`src/rtl/pwm_duty_ramp_ctrl_if.sv`:
```
// Fade-command handshake between the SPI register layer (master) and the
// duty ramp controller (slave).
interface pwm_duty_ramp_ctrl_if;
    logic       cmd_valid;
    logic       cmd_ready;
    logic [1:0] cmd_ch;
    logic [7:0] cmd_target;
    logic [7:0] cmd_step;

    modport master (
        output cmd_valid,
        output cmd_ch,
        output cmd_target,
        output cmd_step,
        input  cmd_ready
    );

    modport slave (
        input  cmd_valid,
        input  cmd_ch,
        input  cmd_target,
        input  cmd_step,
        output cmd_ready
    );
endinterface

```
`src/rtl/pwm_duty_ramp_ctrl.sv`:
```
// Ramps four PWM duty registers toward commanded targets using one shared step unit
// scanned round-robin. Optional sticky done interrupt: define PWM_RAMP_IRQ_EN.
module pwm_duty_ramp_ctrl #(
    parameter int unsigned NUM_CH     = 4,
    parameter logic [7:0]  RESET_DUTY = 8'h00
) (
    input  logic                  clk,
    input  logic                  rst_n,
    input  logic [7:0]            tick_div,
    pwm_duty_ramp_ctrl_if.slave   cmd,
    output logic [8*NUM_CH-1:0]   duty_out,
    output logic [NUM_CH-1:0]     busy,
    output logic [NUM_CH-1:0]     done
`ifdef PWM_RAMP_IRQ_EN
    ,
    input  logic                  irq_clr,
    output logic                  irq
`endif
);

    typedef enum logic [0:0] {StIdle, StScan} state_e;

    state_e      state_q, state_d;
    logic [1:0]  idx_q, idx_d;
    logic        pending_q, pending_d;
    logic [7:0]  cnt_q, cnt_d;
    logic        tick;
    logic        cmd_fire;
    logic        svc_en;

    logic [7:0]        duty_q   [NUM_CH];
    logic [7:0]        duty_d   [NUM_CH];
    logic [7:0]        target_q [NUM_CH];
    logic [7:0]        target_d [NUM_CH];
    logic [7:0]        step_q   [NUM_CH];
    logic [7:0]        step_d   [NUM_CH];
    logic [NUM_CH-1:0] busy_q, busy_d;
    logic [NUM_CH-1:0] done_q, done_d;

    logic [7:0] svc_duty, svc_tgt, svc_step, svc_diff, svc_new;
    logic [8:0] svc_sum;

    assign tick  = (cnt_q == tick_div);
    assign cnt_d = tick ? 8'd0 : cnt_q + 8'd1;

    // State register
    always_ff @(posedge clk or negedge rst_n) begin
        if (!rst_n) begin
            state_q   <= StIdle;
            idx_q     <= 2'd0;
            pending_q <= 1'b0;
            cnt_q     <= 8'd0;
        end else begin
            state_q   <= state_d;
            idx_q     <= idx_d;
            pending_q <= pending_d;
            cnt_q     <= cnt_d;
        end
    end

    // Next-state logic; a tick landing on the last scan slot counts as pending
    always_comb begin
        state_d   = state_q;
        idx_d     = idx_q;
        pending_d = pending_q;
        unique case (state_q)
            StIdle: begin
                if (tick) begin
                    state_d = StScan;
                    idx_d   = 2'd0;
                end
            end
            StScan: begin
                idx_d = idx_q + 2'd1;
                if (idx_q == 2'd3) begin
                    pending_d = 1'b0;
                    if (!(pending_q || tick)) begin
                        state_d = StIdle;
                    end
                end else if (tick) begin
                    pending_d = 1'b1;
                end
            end
            default: state_d = StIdle;
        endcase
    end

    // Output logic
    always_comb begin
        cmd.cmd_ready = (state_q == StIdle);
        svc_en        = (state_q == StScan);
        cmd_fire      = cmd.cmd_valid && (state_q == StIdle);
    end

    // Shared step unit; both directions clamp at the target so no wrap is possible
    always_comb begin
        svc_duty = duty_q[idx_q];
        svc_tgt  = target_q[idx_q];
        svc_step = step_q[idx_q];
        svc_sum  = {1'b0, svc_duty} + {1'b0, svc_step};
        svc_diff = svc_duty - svc_tgt;
        svc_new  = svc_duty;
        if (svc_step == 8'd0) begin
            svc_new = svc_tgt;
        end else if (svc_duty < svc_tgt) begin
            svc_new = (svc_sum >= {1'b0, svc_tgt}) ? svc_tgt : svc_sum[7:0];
        end else if (svc_duty > svc_tgt) begin
            svc_new = (svc_diff <= svc_step) ? svc_tgt : svc_duty - svc_step;
        end
    end

    // Service and command updates are mutually exclusive (SCAN vs IDLE)
    always_comb begin
        duty_d   = duty_q;
        target_d = target_q;
        step_d   = step_q;
        busy_d   = busy_q;
        done_d   = '0;
        if (svc_en) begin
            duty_d[idx_q] = svc_new;
            if (busy_q[idx_q] && (svc_new == svc_tgt)) begin
                busy_d[idx_q] = 1'b0;
                done_d[idx_q] = 1'b1;
            end
        end
        if (cmd_fire) begin
            target_d[cmd.cmd_ch] = cmd.cmd_target;
            step_d[cmd.cmd_ch]   = cmd.cmd_step;
            busy_d[cmd.cmd_ch]   = (cmd.cmd_target != duty_q[cmd.cmd_ch]);
        end
    end

    always_ff @(posedge clk or negedge rst_n) begin
        if (!rst_n) begin
            for (int i = 0; i < NUM_CH; i++) begin
                duty_q[i]   <= RESET_DUTY;
                target_q[i] <= RESET_DUTY;
                step_q[i]   <= 8'd0;
            end
            busy_q <= '0;
            done_q <= '0;
        end else begin
            duty_q   <= duty_d;
            target_q <= target_d;
            step_q   <= step_d;
            busy_q   <= busy_d;
            done_q   <= done_d;
        end
    end

    always_comb begin
        duty_out = '0;
        for (int i = 0; i < NUM_CH; i++) begin
            duty_out[8*i +: 8] = duty_q[i];
        end
        busy = busy_q;
        done = done_q;
    end

`ifdef PWM_RAMP_IRQ_EN
    logic irq_q, irq_d;

    // A done pulse overrides a simultaneous clear
    always_comb begin
        irq_d = (irq_q && !irq_clr) || (|done_q);
        irq   = irq_q || (|done_q);
    end

    always_ff @(posedge clk or negedge rst_n) begin
        if (!rst_n) begin
            irq_q <= 1'b0;
        end else begin
            irq_q <= irq_d;
        end
    end
`endif

endmodule

```
`src/flat_wrapper.sv`:
```
// flat-port wrapper written by rule: the top's interface ports become plain ports
module pwm_duty_ramp_ctrl_flat 
#(
    parameter int unsigned NUM_CH     = 4,
    parameter logic [7:0]  RESET_DUTY = 8'h00
)
  (clk, rst_n, tick_div, duty_out, busy, done, cmd_cmd_valid, cmd_cmd_ch, cmd_cmd_target, cmd_cmd_step, cmd_cmd_ready);
  pwm_duty_ramp_ctrl_if cmd_i ();
  input  logic clk;
  input  logic rst_n;
  input  logic [7:0] tick_div;
  output logic [8*NUM_CH-1:0] duty_out;
  output logic [NUM_CH-1:0] busy;
  output logic [NUM_CH-1:0] done;
  input wire logic [$bits(cmd_i.cmd_valid)-1:0] cmd_cmd_valid;
  input wire logic [$bits(cmd_i.cmd_ch)-1:0] cmd_cmd_ch;
  input wire logic [$bits(cmd_i.cmd_target)-1:0] cmd_cmd_target;
  input wire logic [$bits(cmd_i.cmd_step)-1:0] cmd_cmd_step;
  output wire logic [$bits(cmd_i.cmd_ready)-1:0] cmd_cmd_ready;
  assign cmd_i.cmd_valid = cmd_cmd_valid;
  assign cmd_i.cmd_ch = cmd_cmd_ch;
  assign cmd_i.cmd_target = cmd_cmd_target;
  assign cmd_i.cmd_step = cmd_cmd_step;
  assign cmd_cmd_ready = cmd_i.cmd_ready;
  pwm_duty_ramp_ctrl #(.NUM_CH(NUM_CH), .RESET_DUTY(RESET_DUTY)) u_core (.clk(clk), .rst_n(rst_n), .tick_div(tick_div), .cmd(cmd_i), .duty_out(duty_out), .busy(busy), .done(done));
endmodule
```
`config.mk`:
```
export PLATFORM = asap7
export DESIGN_NAME = pwm_duty_ramp_ctrl_flat
export DESIGN_NICKNAME = d
export VERILOG_FILES = /design/src/rtl/pwm_duty_ramp_ctrl_if.sv /design/src/rtl/pwm_duty_ramp_ctrl.sv /design/src/flat_wrapper.sv
export SDC_FILE = /design/constraint.sdc
export NUM_CORES = 1
export LEC_CHECK = 0
export BUFFER_PORTS_ARGS = -buffer_cell BUFx3_ASAP7_75t_R
export CAP_MARGIN = 20
export CORE_MARGIN = 3
export CORE_UTILIZATION = 50
export CORNER = WC
export DETAILED_ROUTE_END_ITERATION = 10
export PLACE_DENSITY = 0.81
export SYNTH_ARGS = -nofsm -noshare
export SYNTH_HDL_FRONTEND = slang
export SYNTH_SLANG_ARGS = --single-unit
```
`constraint.sdc`:
```
# times in ps, capacitances in fF
create_clock -name clk -period 3050 [get_ports clk]
set_clock_uncertainty 20 [all_clocks]
set_input_delay 305 -clock clk [delete_from_list [all_inputs] [get_ports clk]]
set_output_delay 305 -clock clk [all_outputs]
set_load 1 [all_outputs]
```
After elaboration in Yosys (flattened, before gate mapping)
Cells that the tools add are included.

operators by class
  $add $sub $neg = 5
  magnitude comparators = 12
  equality and inequality tests = 5
  mux-type cells = 45
  bitwise gates (word level) = 5
  reductions and logical operators = 10

operator list
  cell                   count
  $mux W8                16
  $bwmux W32             3
  $bmux W8 S2            4
  $demux W8 S2           2
  $mux W4                5
  $eq A8 B8 Y1           2
  $sub A8 B8 Y8          2
  $add A8 B8 Y9          1
  $ge A9 B8 Y1           1
  $add A8 B1 Y8 const B  1
  $gt A8 B8 Y1           1
  $le A8 B8 Y1           1
  $logic_not A8 Y1       1
  $lt A8 B8 Y1           1
  $mux W1                8
  $ne A8 B8 Y1           1
  $ge A3 B3 Y1 const B   2
  $logic_and A1 B1 Y1    6
  $lt A2 B3 Y1 const B   2
  $lt A3 B1 Y1 const B   2
  $not A2 Y3             2
  $and A4 B4 Y4          1
  $bwmux W4              1
  $demux W1 S2           2
  other kinds (13)       14

word-level totals
  register bits = 116
  bits of input ports = 29
  output and inout port bits = 41
  logic and storage cells = 100

Logic depth before layout (Yosys ltp)
Gate-level depths: netlist of the first run.

  depth after elaboration = 16
  mapped depth = 25
  mapped depth without buffers = 21

Least setup slack after synthesis of the first run
No wires, ideal clock.

  kind = register to register
  from = register u_core.idx_q[0]
  to = register u_core.done_q[0], in the netlist u_core.done[0]
  setup time = 37.2 ps
  arrival = 1266.4 ps
  required time = 2992.8 ps
  setup slack = 1726.5 ps
  cell stages (with the launch flop) = 26
  path buffers = 4
  cells stage by stage = DFFASRHQNx1 -> BUFx12f -> BUFx12f -> BUFx4f -> NAND2x1 -> OA211x2 -> NOR2x1 -> INVx1 -> FAx1 -> INVx1 -> FAx1 -> AND2x2 -> OA21x2 -> OA211x2 -> OR4x1 -> MAJx2 -> MAJx2 -> AO32x1 -> AO22x2 -> AND2x4 -> AOI211x1 -> NOR3x1 -> OR5x1 -> OR5x1 -> BUFx3 -> NOR2x1

between the ends
  cells in the longest elaborated chain, start to end = 14
  elaborated cells between the ends (all ways) = 34
  classes of those cells = 3 x add/sub; 6 x order compare; 1 x eq/ne; 20 x mux; 1 x bitwise; 3 x reduce/logical

RTL lines
  item                                             RTL line                                                                      text
  from (decl)                                      pwm_duty_ramp_ctrl.sv:24                                                      logic [1:0] idx_q, idx_d;
  from (signal assigned)                           pwm_duty_ramp_ctrl.sv:55                                                      idx_q <= idx_d;
  $not A2 Y3 (implied by the code)                 pwm_duty_ramp_ctrl.sv:97, pwm_duty_ramp_ctrl.sv:98, pwm_duty_ramp_ctrl.sv:99
  $bmux W8 S2, on equally long branches            pwm_duty_ramp_ctrl.sv:97, pwm_duty_ramp_ctrl.sv:98
  $mux W8, on equally long branches (2 in series)  pwm_duty_ramp_ctrl.sv:97, pwm_duty_ramp_ctrl.sv:98
  $sub A8 B8 Y8                                    pwm_duty_ramp_ctrl.sv:101                                                     svc_diff = svc_duty - svc_tgt;
  $le A8 B8 Y1                                     pwm_duty_ramp_ctrl.sv:108                                                     svc_new = (svc_diff <= svc_step) ? svc_tgt : svc_duty - svc_step;
  $mux W8                                          pwm_duty_ramp_ctrl.sv:108
  $mux W8                                          pwm_duty_ramp_ctrl.sv:107                                                     end else if (svc_duty > svc_tgt) begin
  $mux W8                                          pwm_duty_ramp_ctrl.sv:105                                                     end else if (svc_duty < svc_tgt) begin
  $mux W8                                          pwm_duty_ramp_ctrl.sv:103                                                     if (svc_step == 8'd0) begin
  $eq A8 B8 Y1                                     pwm_duty_ramp_ctrl.sv:121                                                     if (busy_q[idx_q] && (svc_new == svc_tgt)) begin
  $logic_and A1 B1 Y1                              pwm_duty_ramp_ctrl.sv:121
  $mux W4 *                                        pwm_duty_ramp_ctrl.sv:121
  $mux W4 *                                        pwm_duty_ramp_ctrl.sv:119                                                     if (svc_en) begin
  named net u_core.done_d[0]                       pwm_duty_ramp_ctrl.sv:38                                                      logic [NUM_CH-1:0] done_q, done_d;
  to (signal assigned)                             pwm_duty_ramp_ctrl.sv:147                                                     done_q <= done_d;
  to (decl)                                        pwm_duty_ramp_ctrl.sv:38

Mark *: on every way through the listed nets, which the timed path passes. The rest lies on a longest branch. The select of a mux whose other input is x is not followed.
A chain may end at the register's enable or synchronous reset.

Worst setup path in the final report of the first run
Ends and elaborated chain as after synthesis.

==> flow_metrics.py, run 1 <==
metrics = {
    "run_status": {
        "outcome": "completed",
    },
    "clocking": {
        "clockBufferDepth": 2,
        "ctsHoldBuffers": 0,
        "ctsResizeCount": 0,
        "cts-htree-levels": 4,
        "clock_latency_ps": 126,
        "cts_tree": "built",
        "cts_setup_buffers": 0,
        "cts_root_buffer": "BUFx4",
        "clk_pin_slew_ps": 22,
        "cts_inserted_buffers": 17,
        "cts.sink_count": 116,
    },
    "critical_path": {
        "cpPeakStageDelay_ps": 140,
        "critical_path.top_delay_family": "simple AND/OR/NAND/NOR gates",
        "cp-start-kind": "flip-flop",
        "arrival_ps": 1608,
        "worst-path-stages": 21,
        "crit_buf_inv": 3,
        "slowest_stage": "INVx3",
        "crit_start": "u_core.idx_q[0]",
        "r2r-start": "u_core.idx_q[0]",
        "crit_chain": "BUFx5, INVx3, AOI211x1, OA21x2, FAx1, INVx1, FAx1, AND2x2, OA21x2, OA211x2, OR4x1, MAJx2, MAJx2, AO32x1, AO22x2, AND2x4, AOI211x1, NOR3x1, OR5x1, OR5x1, NOR2x1",
        "path_max_fanout": 85,
        "rr_worst_depth": 21,
        "end_kind": "flip-flop",
        "required_ps": 3118,
        "critical_path_class": "reg -> reg",
    },
    "timing": {
        "max_freq_mhz": 649.2,
        "fin_crit_ps": 1540,
        "finalHoldViolCount": 0,
        "tightest_slew_ps": 267.2,
        "rsz0062_at_grt": "false",
        "drv_slew": 0,
        "setup_tns_ps": 0,
        "setup_viol": 0,
        "max_slew_margin_pct": 16.49,
        "fin_crit_sh_pct": 50.50,
    },
    "global_routing": {
        "grt_pass1_wl_mm": 4.772,
        "grt_max_degree": 86,
        "overflow": 0,
        "track_usage_pct": 7.408,
        "grt_pass1_vias": 8492,
    },
    "layout": {
        "fin_nets": 1163,
        "final_cell_area_um2": 147.8,
        "area_growth_pct": 11.36,
        "drive_gt1_share_pct": 33.57,
        "antenna_cells": 0,
    },
    "route": {
        "wl_m3_mm": 1.640,
        "via_per_inst": 7.775,
        "vias": 9766,
        "m2_length_mm": 1.004,
        "drcViolationCount": 0,
        "wl_per_cell_um": 2.507,
        "routed_wl_mm": 3.149,
        "drt_iter0_drc": 301,
        "drtAntennaViolNets": 0,
        "m4_length_um": 433,
        "drt_first_pass_iters": 4,
    },
    "floorplan": {
        "dieHeight_um": 22.29,
        "start_util_pct": 51.24,
        "die_w_um": 22.29,
        "dieArea_um2": 496.8,
        "core_um2": 258.9,
        "rows": 59,
        "ios": 70,
    },
    "flow_run": {
        "cap_violations": 0,
    },
    "synth": {
        "synth_area_per_cell_um2": 0.1365,
        "synth_area_um2": 132.7,
        "synth_comb_area_leader": "compound AO/OA/AOI/OAI gates",
        "syn_inst": 972,
        "synth_simple_gate_area_share_pct": 22.26,
        "synthArstFlopShare_pct": 100.0,
        "synth_fa_ha_area_share_pct": 2.769,
        "synth_seq_cells": 116,
        "synth_top_area_share_pct": 33.14,
        "synth_xor_area_share_pct": 6.066,
        "synth_largest_area_cell": "DFFASRHQNx1",
        "yosys_warnings": 1,
        "ys.flop_type": "DFFASRHQNx1",
        "synth_compound_area_share_pct": 28.71,
        "synth.area.top_cells": "DFFASRHQNx1 (33%), AO21x1 (7.6%), NAND2x1 (5.9%)",
        "ys_seq_area_share_pct": 33.14,
        "ys_types": 53,
    },
    "place": {
        "port_buffers": 69,
        "placed_area_um2": 142.7,
        "gp_congestion": 0.6189,
        "dp_hpwl_mm": 2.402,
    },
    "min_path": {
        "worstHoldPathCells": 2,
        "min_from": "u_core.step_q[1]",
        "hold_class": "reg -> reg",
    },
}
layout make-up:
class | count | area [µm²]
inverter | 96 | 4.389
clock inverter | 14 | 1.458
tap | 118 | 3.441
fill | 1296 | 111.2
clock buffer | 18 | 3.572
sequential | 116 | 43.97
multi-input combinational | 704 | 79.36
timing repair buffer | 74 | 6.488
tie | 116 | 5.074
placed cells by master (no fill, tap or decap), types with 6 or more instances in the layout:
master	count
AO211x2	28
OR2x2	14
NAND2x1	89
INVx1	86
BUFx10	17
AND3x1	36
NOR2x1	77
OA21x2	42
OA211x2	44
XOR2x2	25
AND2x2	57
BUFx3	69
INVx3	7
AO22x1	6
FAx1	9
AND4x1	12
DFFASRHQNx1	116
MAJx2	14
OAI21x1	10
XNOR2x2	23
AO21x1	116
TIEHIx1	116
AO221x1	10
INVx2	8
OR4x1	8
AOI211x1	18
OR3x1	12
registers in the layout, indices dropped and copies added (netlist names):
| name | cells |
|---|---|
| u_core.busy | 4 |
| u_core.cnt_q | 8 |
| u_core.done | 4 |
| u_core.duty_out | 32 |
| u_core.idx_q | 2 |
| u_core.pending_q | 1 |
| u_core.state_q | 1 |
| u_core.step_q | 32 |
| u_core.target_q | 32 |
tightest hold or removal path, stage by stage (launching register included):
cell         delay (ps)
DFFASRHQNx1          77
INVx1                17
AO21x1               32
metal layers:
metal  vias to the layer above  global-route usage (%)  share of wire, %
M2                        5417                   15.80                32
M1                        3535                       -                 -
M4                          83                   2.700                14
M7                           -                       0                 0
M6                           0                       0                 0
M3                         729                   15.68                52
M5                           2                   1.572               2.3
logic make-up after synthesis:
family / Yosys count
AND/OR/NAND/NOR: 323
AO/OA/AOI/OAI: 308
buffers and inverters: 151
flip-flops: 116
XOR/XNOR: 50
adder cells (fa/ha/maj): 23
other: 1
synthesized netlist by cell type (14+ instances only):
master / n
AO211x2: 28
NAND2x1: 89
OA21x2: 42
OA211x2: 44
AND3x1: 36
DFFASRHQNx1: 116
INVx1: 86
NOR2x1: 77
BUFx2: 39
AO21x1: 116
AND2x2: 57
MAJx2: 14
AOI211x1: 18
OR2x2: 14
XNOR2x2: 23
XOR2x2: 25
final timing paths:
check,to,slack (ps)
max,u_core.done[0],1510
min,u_core.step_q[1],83
max reg2reg,u_core.done[0],1510
min reg2reg,u_core.step_q[1],83
max in group asynchronous,u_core.duty_out[10],2586
min in group asynchronous,u_core.target_q[19],184
stage by stage:
step | worst slack, ps | hold WS, ps | cells | utilization (%)
5_1_grt | 1451 | 84.02 | 1256 | 57.06
6_report | 1510 | 82.73 | 1256 | 57.06
4_1_cts | 1535 | 81.99 | 1256 | 57.06
2_1_floorplan | 1726 | 78.38 | 1087 | -
3_3_place_gp | 1578 | 81.73 | 1224 | 55.12
3_5_place_dp | 1541 | 81.72 | 1224 | 55.12
Power of run 1 is not shown: default switching activity piles up to over one toggle a cycle in this logic, so the estimate is an artifact.
==> inputs of run 2 (changes only) <==
--- a/config.mk
+++ b/config.mk
@@ -5,13 +5,14 @@
 export SDC_FILE = /design/constraint.sdc
 export NUM_CORES = 1
 export LEC_CHECK = 0
+export ABC_AREA = 1
 export BUFFER_PORTS_ARGS = -buffer_cell BUFx3_ASAP7_75t_R
 export CAP_MARGIN = 20
 export CORE_MARGIN = 3
 export CORE_UTILIZATION = 50
 export CORNER = WC
 export DETAILED_ROUTE_END_ITERATION = 10
-export PLACE_DENSITY = 0.81
+export PLACE_DENSITY = 0.84
 export SYNTH_ARGS = -nofsm -noshare
 export SYNTH_HDL_FRONTEND = slang
 export SYNTH_SLANG_ARGS = --single-unit
==> constraint.sdc (replaced) <==
# times in ps, capacitances in fF
create_clock -name clk -period 1240 [get_ports clk]
set_clock_uncertainty 20 [all_clocks]
set_input_delay 124 -clock clk [delete_from_list [all_inputs] [get_ports clk]]
set_output_delay 124 -clock clk [all_outputs]
set_load 1 [all_outputs]
==> run 2 against run 1 <==
Global-route usage is 0.29 points lower. Register-to-register slack worse by 1500 ps. Cell count up 6.8%.
==> flow_metrics.py, run 2 <==
metrics = {
    "critical_path": {
        "arrival_ps": 1253,
        "slowest_stage": "DFFASRHQNx1",
        "r2r-start": "u_core.idx_q[0]",
        "r2r_setup_slack_ps": 56,
        "rr_worst_depth": 25,
        "end_kind": "flip-flop",
        "cp-start-kind": "flip-flop",
        "critical_path_class": "reg -> reg",
        "cpPeakStageDelay_ps": 104,
        "required_ps": 1309,
        "path_max_fanout": 51,
        "r2r_end": "u_core.busy[2]",
        "crit_top_cell": "OAI21x1",
    },
    "route": {
        "drcViolationCount": 0,
        "m4_length_um": 458,
        "drt_first_pass_iters": 4,
        "wl_m3_mm": 1.497,
        "routed_wl_mm": 2.970,
        "via_per_inst": 7.143,
        "drt_iter0_drc": 264,
        "wl_per_cell_um": 2.213,
        "vias": 9586,
        "drtAntennaViolNets": 0,
        "m2_length_um": 951,
    },
    "layout": {
        "instances_no_fill": 1342,
        "final_cell_area_um2": 149.0,
        "fin_nets": 1249,
        "most-common-layout-cells": "NOR2x1 (214), INVx1 (131), AO21x1 (121), DFFASRHQNx1 (116), TIEHIx1 (116)",
        "drive_gt1_share_pct": 17.81,
        "layout_commonest_cell": "NOR2x1",
        "antenna_cells": 0,
        "area_growth_pct": 13.02,
        "fillers": 1234,
    },
    "global_routing": {
        "overflow": 0,
        "grt_pass1_wl_mm": 4.608,
        "grt_pass1_vias": 8657,
        "track_usage_pct": 7.115,
        "grt_max_degree": 81,
    },
    "synth": {
        "syn_inst": 1036,
        "synth_compound_area_share_pct": 25.06,
        "synth_fa_ha_area_share_pct": 1.593,
        "ys.flop_type": "DFFASRHQNx1",
        "synth_seq_cells": 116,
        "synthArstFlopShare_pct": 100.0,
        "synth_simple_gate_area_share_pct": 27.70,
        "synth_largest_area_cell": "DFFASRHQNx1",
        "synth_area_per_cell_um2": 0.1272,
        "synth.area.top_cells": "DFFASRHQNx1 (33%), NOR2x1 (14%), AO21x1 (8.0%)",
        "ys_seq_area_share_pct": 33.36,
        "synth_top_area_share_pct": 33.36,
        "synth_xor_area_share_pct": 4.623,
        "ys_types": 40,
        "yosysMostFrequentCell": "NOR2x1",
        "yosys_warnings": 1,
        "ys_top_cells_by_count": "NOR2x1 (214), INVx1 (131), AO21x1 (121), DFFASRHQNx1 (116), NAND2x1 (82)",
        "synth_comb_area_leader": "simple AND/OR/NAND/NOR gates",
        "synth_area_um2": 131.8,
    },
    "flow_run": {
        "cap_violations": 0,
    },
    "timing": {
        "setup_tns_ps": 0,
        "max_freq_mhz": 844.6,
        "fin_crit_ps": 1184,
        "setup_viol": 0,
        "max_slew_margin_pct": 18.11,
        "fin_crit_sh_pct": 95.49,
        "drv_slew": 0,
        "tightest_slew_ps": 262.0,
        "rsz0062_at_grt": "false",
        "finalHoldViolCount": 0,
        "setup_ws_ps": 55.98,
    },
    "clocking": {
        "cts.sink_count": 116,
        "cts_root_buffer": "BUFx4",
        "clockBufferDepth": 2,
        "clock_latency_ps": 125,
        "cts_inserted_buffers": 17,
        "cts_tree": "built",
        "cts-htree-levels": 4,
        "clk_pin_slew_ps": 24,
    },
    "place": {
        "dp_hpwl_mm": 2.306,
        "placed_area_um2": 143.3,
        "dp.cells": 1309,
        "gp_congestion": 0.5851,
        "place_ws_ps": 64.58,
        "port_buffers": 69,
    },
    "floorplan": {
        "start_util_pct": 51.08,
        "dieHeight_um": 22.24,
        "die_w_um": 22.24,
        "ios": 70,
        "rows": 59,
        "dieArea_um2": 494.4,
        "core_um2": 258.1,
    },
    "run_status": {
        "outcome": "completed",
    },
    "min_path": {
        "min_from": "cmd_cmd_step[3]",
        "hold_class": "in -> reg",
        "worstHoldPathCells": 2,
        "holdPathEnd": "u_core.step_q[3]",
    },
}
## run 2: critical path: cells and delay by family, from the launching register on
family / cells / cell delay, ps
simple gates: 7 / 262
compound gates: 11 / 376
buf+inv: 4 / 205
fa+ha+maj: 2 / 113
xor+xnor: 1 / 48
flops: 1 / 104
## run 2: cell type report
type                            instances  area, µm²  share of cell area, %
Tie cell                              116      5.074                  3.406
Clock buffer                           18      3.441                  2.310
Multi-Input combinational cell        743      77.74                  52.18
Tap cell                              118      3.441                  2.310
Inverter                              138      6.226                  4.179
Timing Repair Buffer                   79      6.940                  4.658
Clock inverter                         14      2.143                  1.439
Sequential cell                       116      43.97                  29.52
## run 2: worst max-delay path by stage
stage / from / to / cells past startpoint
6_report: u_core.idx_q[0] / u_core.busy[2] / 25
5_1_grt: u_core.idx_q[0] / u_core.busy[3] / 25
4_1_cts: u_core.idx_q[0] / u_core.busy[2] / 28
3_5_place_dp: u_core.idx_q[0] / u_core.busy[2] / 28
3_3_place_gp: u_core.idx_q[0] / u_core.busy[2] / 28
2_1_floorplan: u_core.idx_q[0] / u_core.busy[3] / 32
## run 2: kinds of logic after synthesis
kind of cell | after synthesis
adders and majority gates | 11
and+or+nand+nor | 388
xor gates and xnor gates | 38
DFF | 116
other | 1
AOI/OAI and AO/OA | 306
buffers and inverters | 176
## run 2: per-stage QoR
stage | util [%] | hold slack, ps
global placement | 55.54 | 63.63
detailed placement | 55.54 | 65.33
global route | 57.73 | 4.001
floorplan | - | 61.17
finish | 57.73 | 11.54
CTS | 57.70 | 9.064
## run 2: what timing repair did
action / 4_1_cts / 5_1_grt
hold buffers: 0 / 0
setup buffers: 0 / 1
endpoints found under the setup margin: 0 / 4
gates resized for setup: 0 / 0
## run 2: routing by layer
layer / GRT usage [%] / vias up / part of all wire, %
M5: 1.439 / 0 / 2.1
M7: 0 / - / 0
M3: 14.70 / 734 / 50
M6: 0 / 0 / 0
M2: 15.46 / 5216 / 32
M4: 2.877 / 66 / 15
M1: - / 3570 / -
Power of run 2 is left out for the same reason.
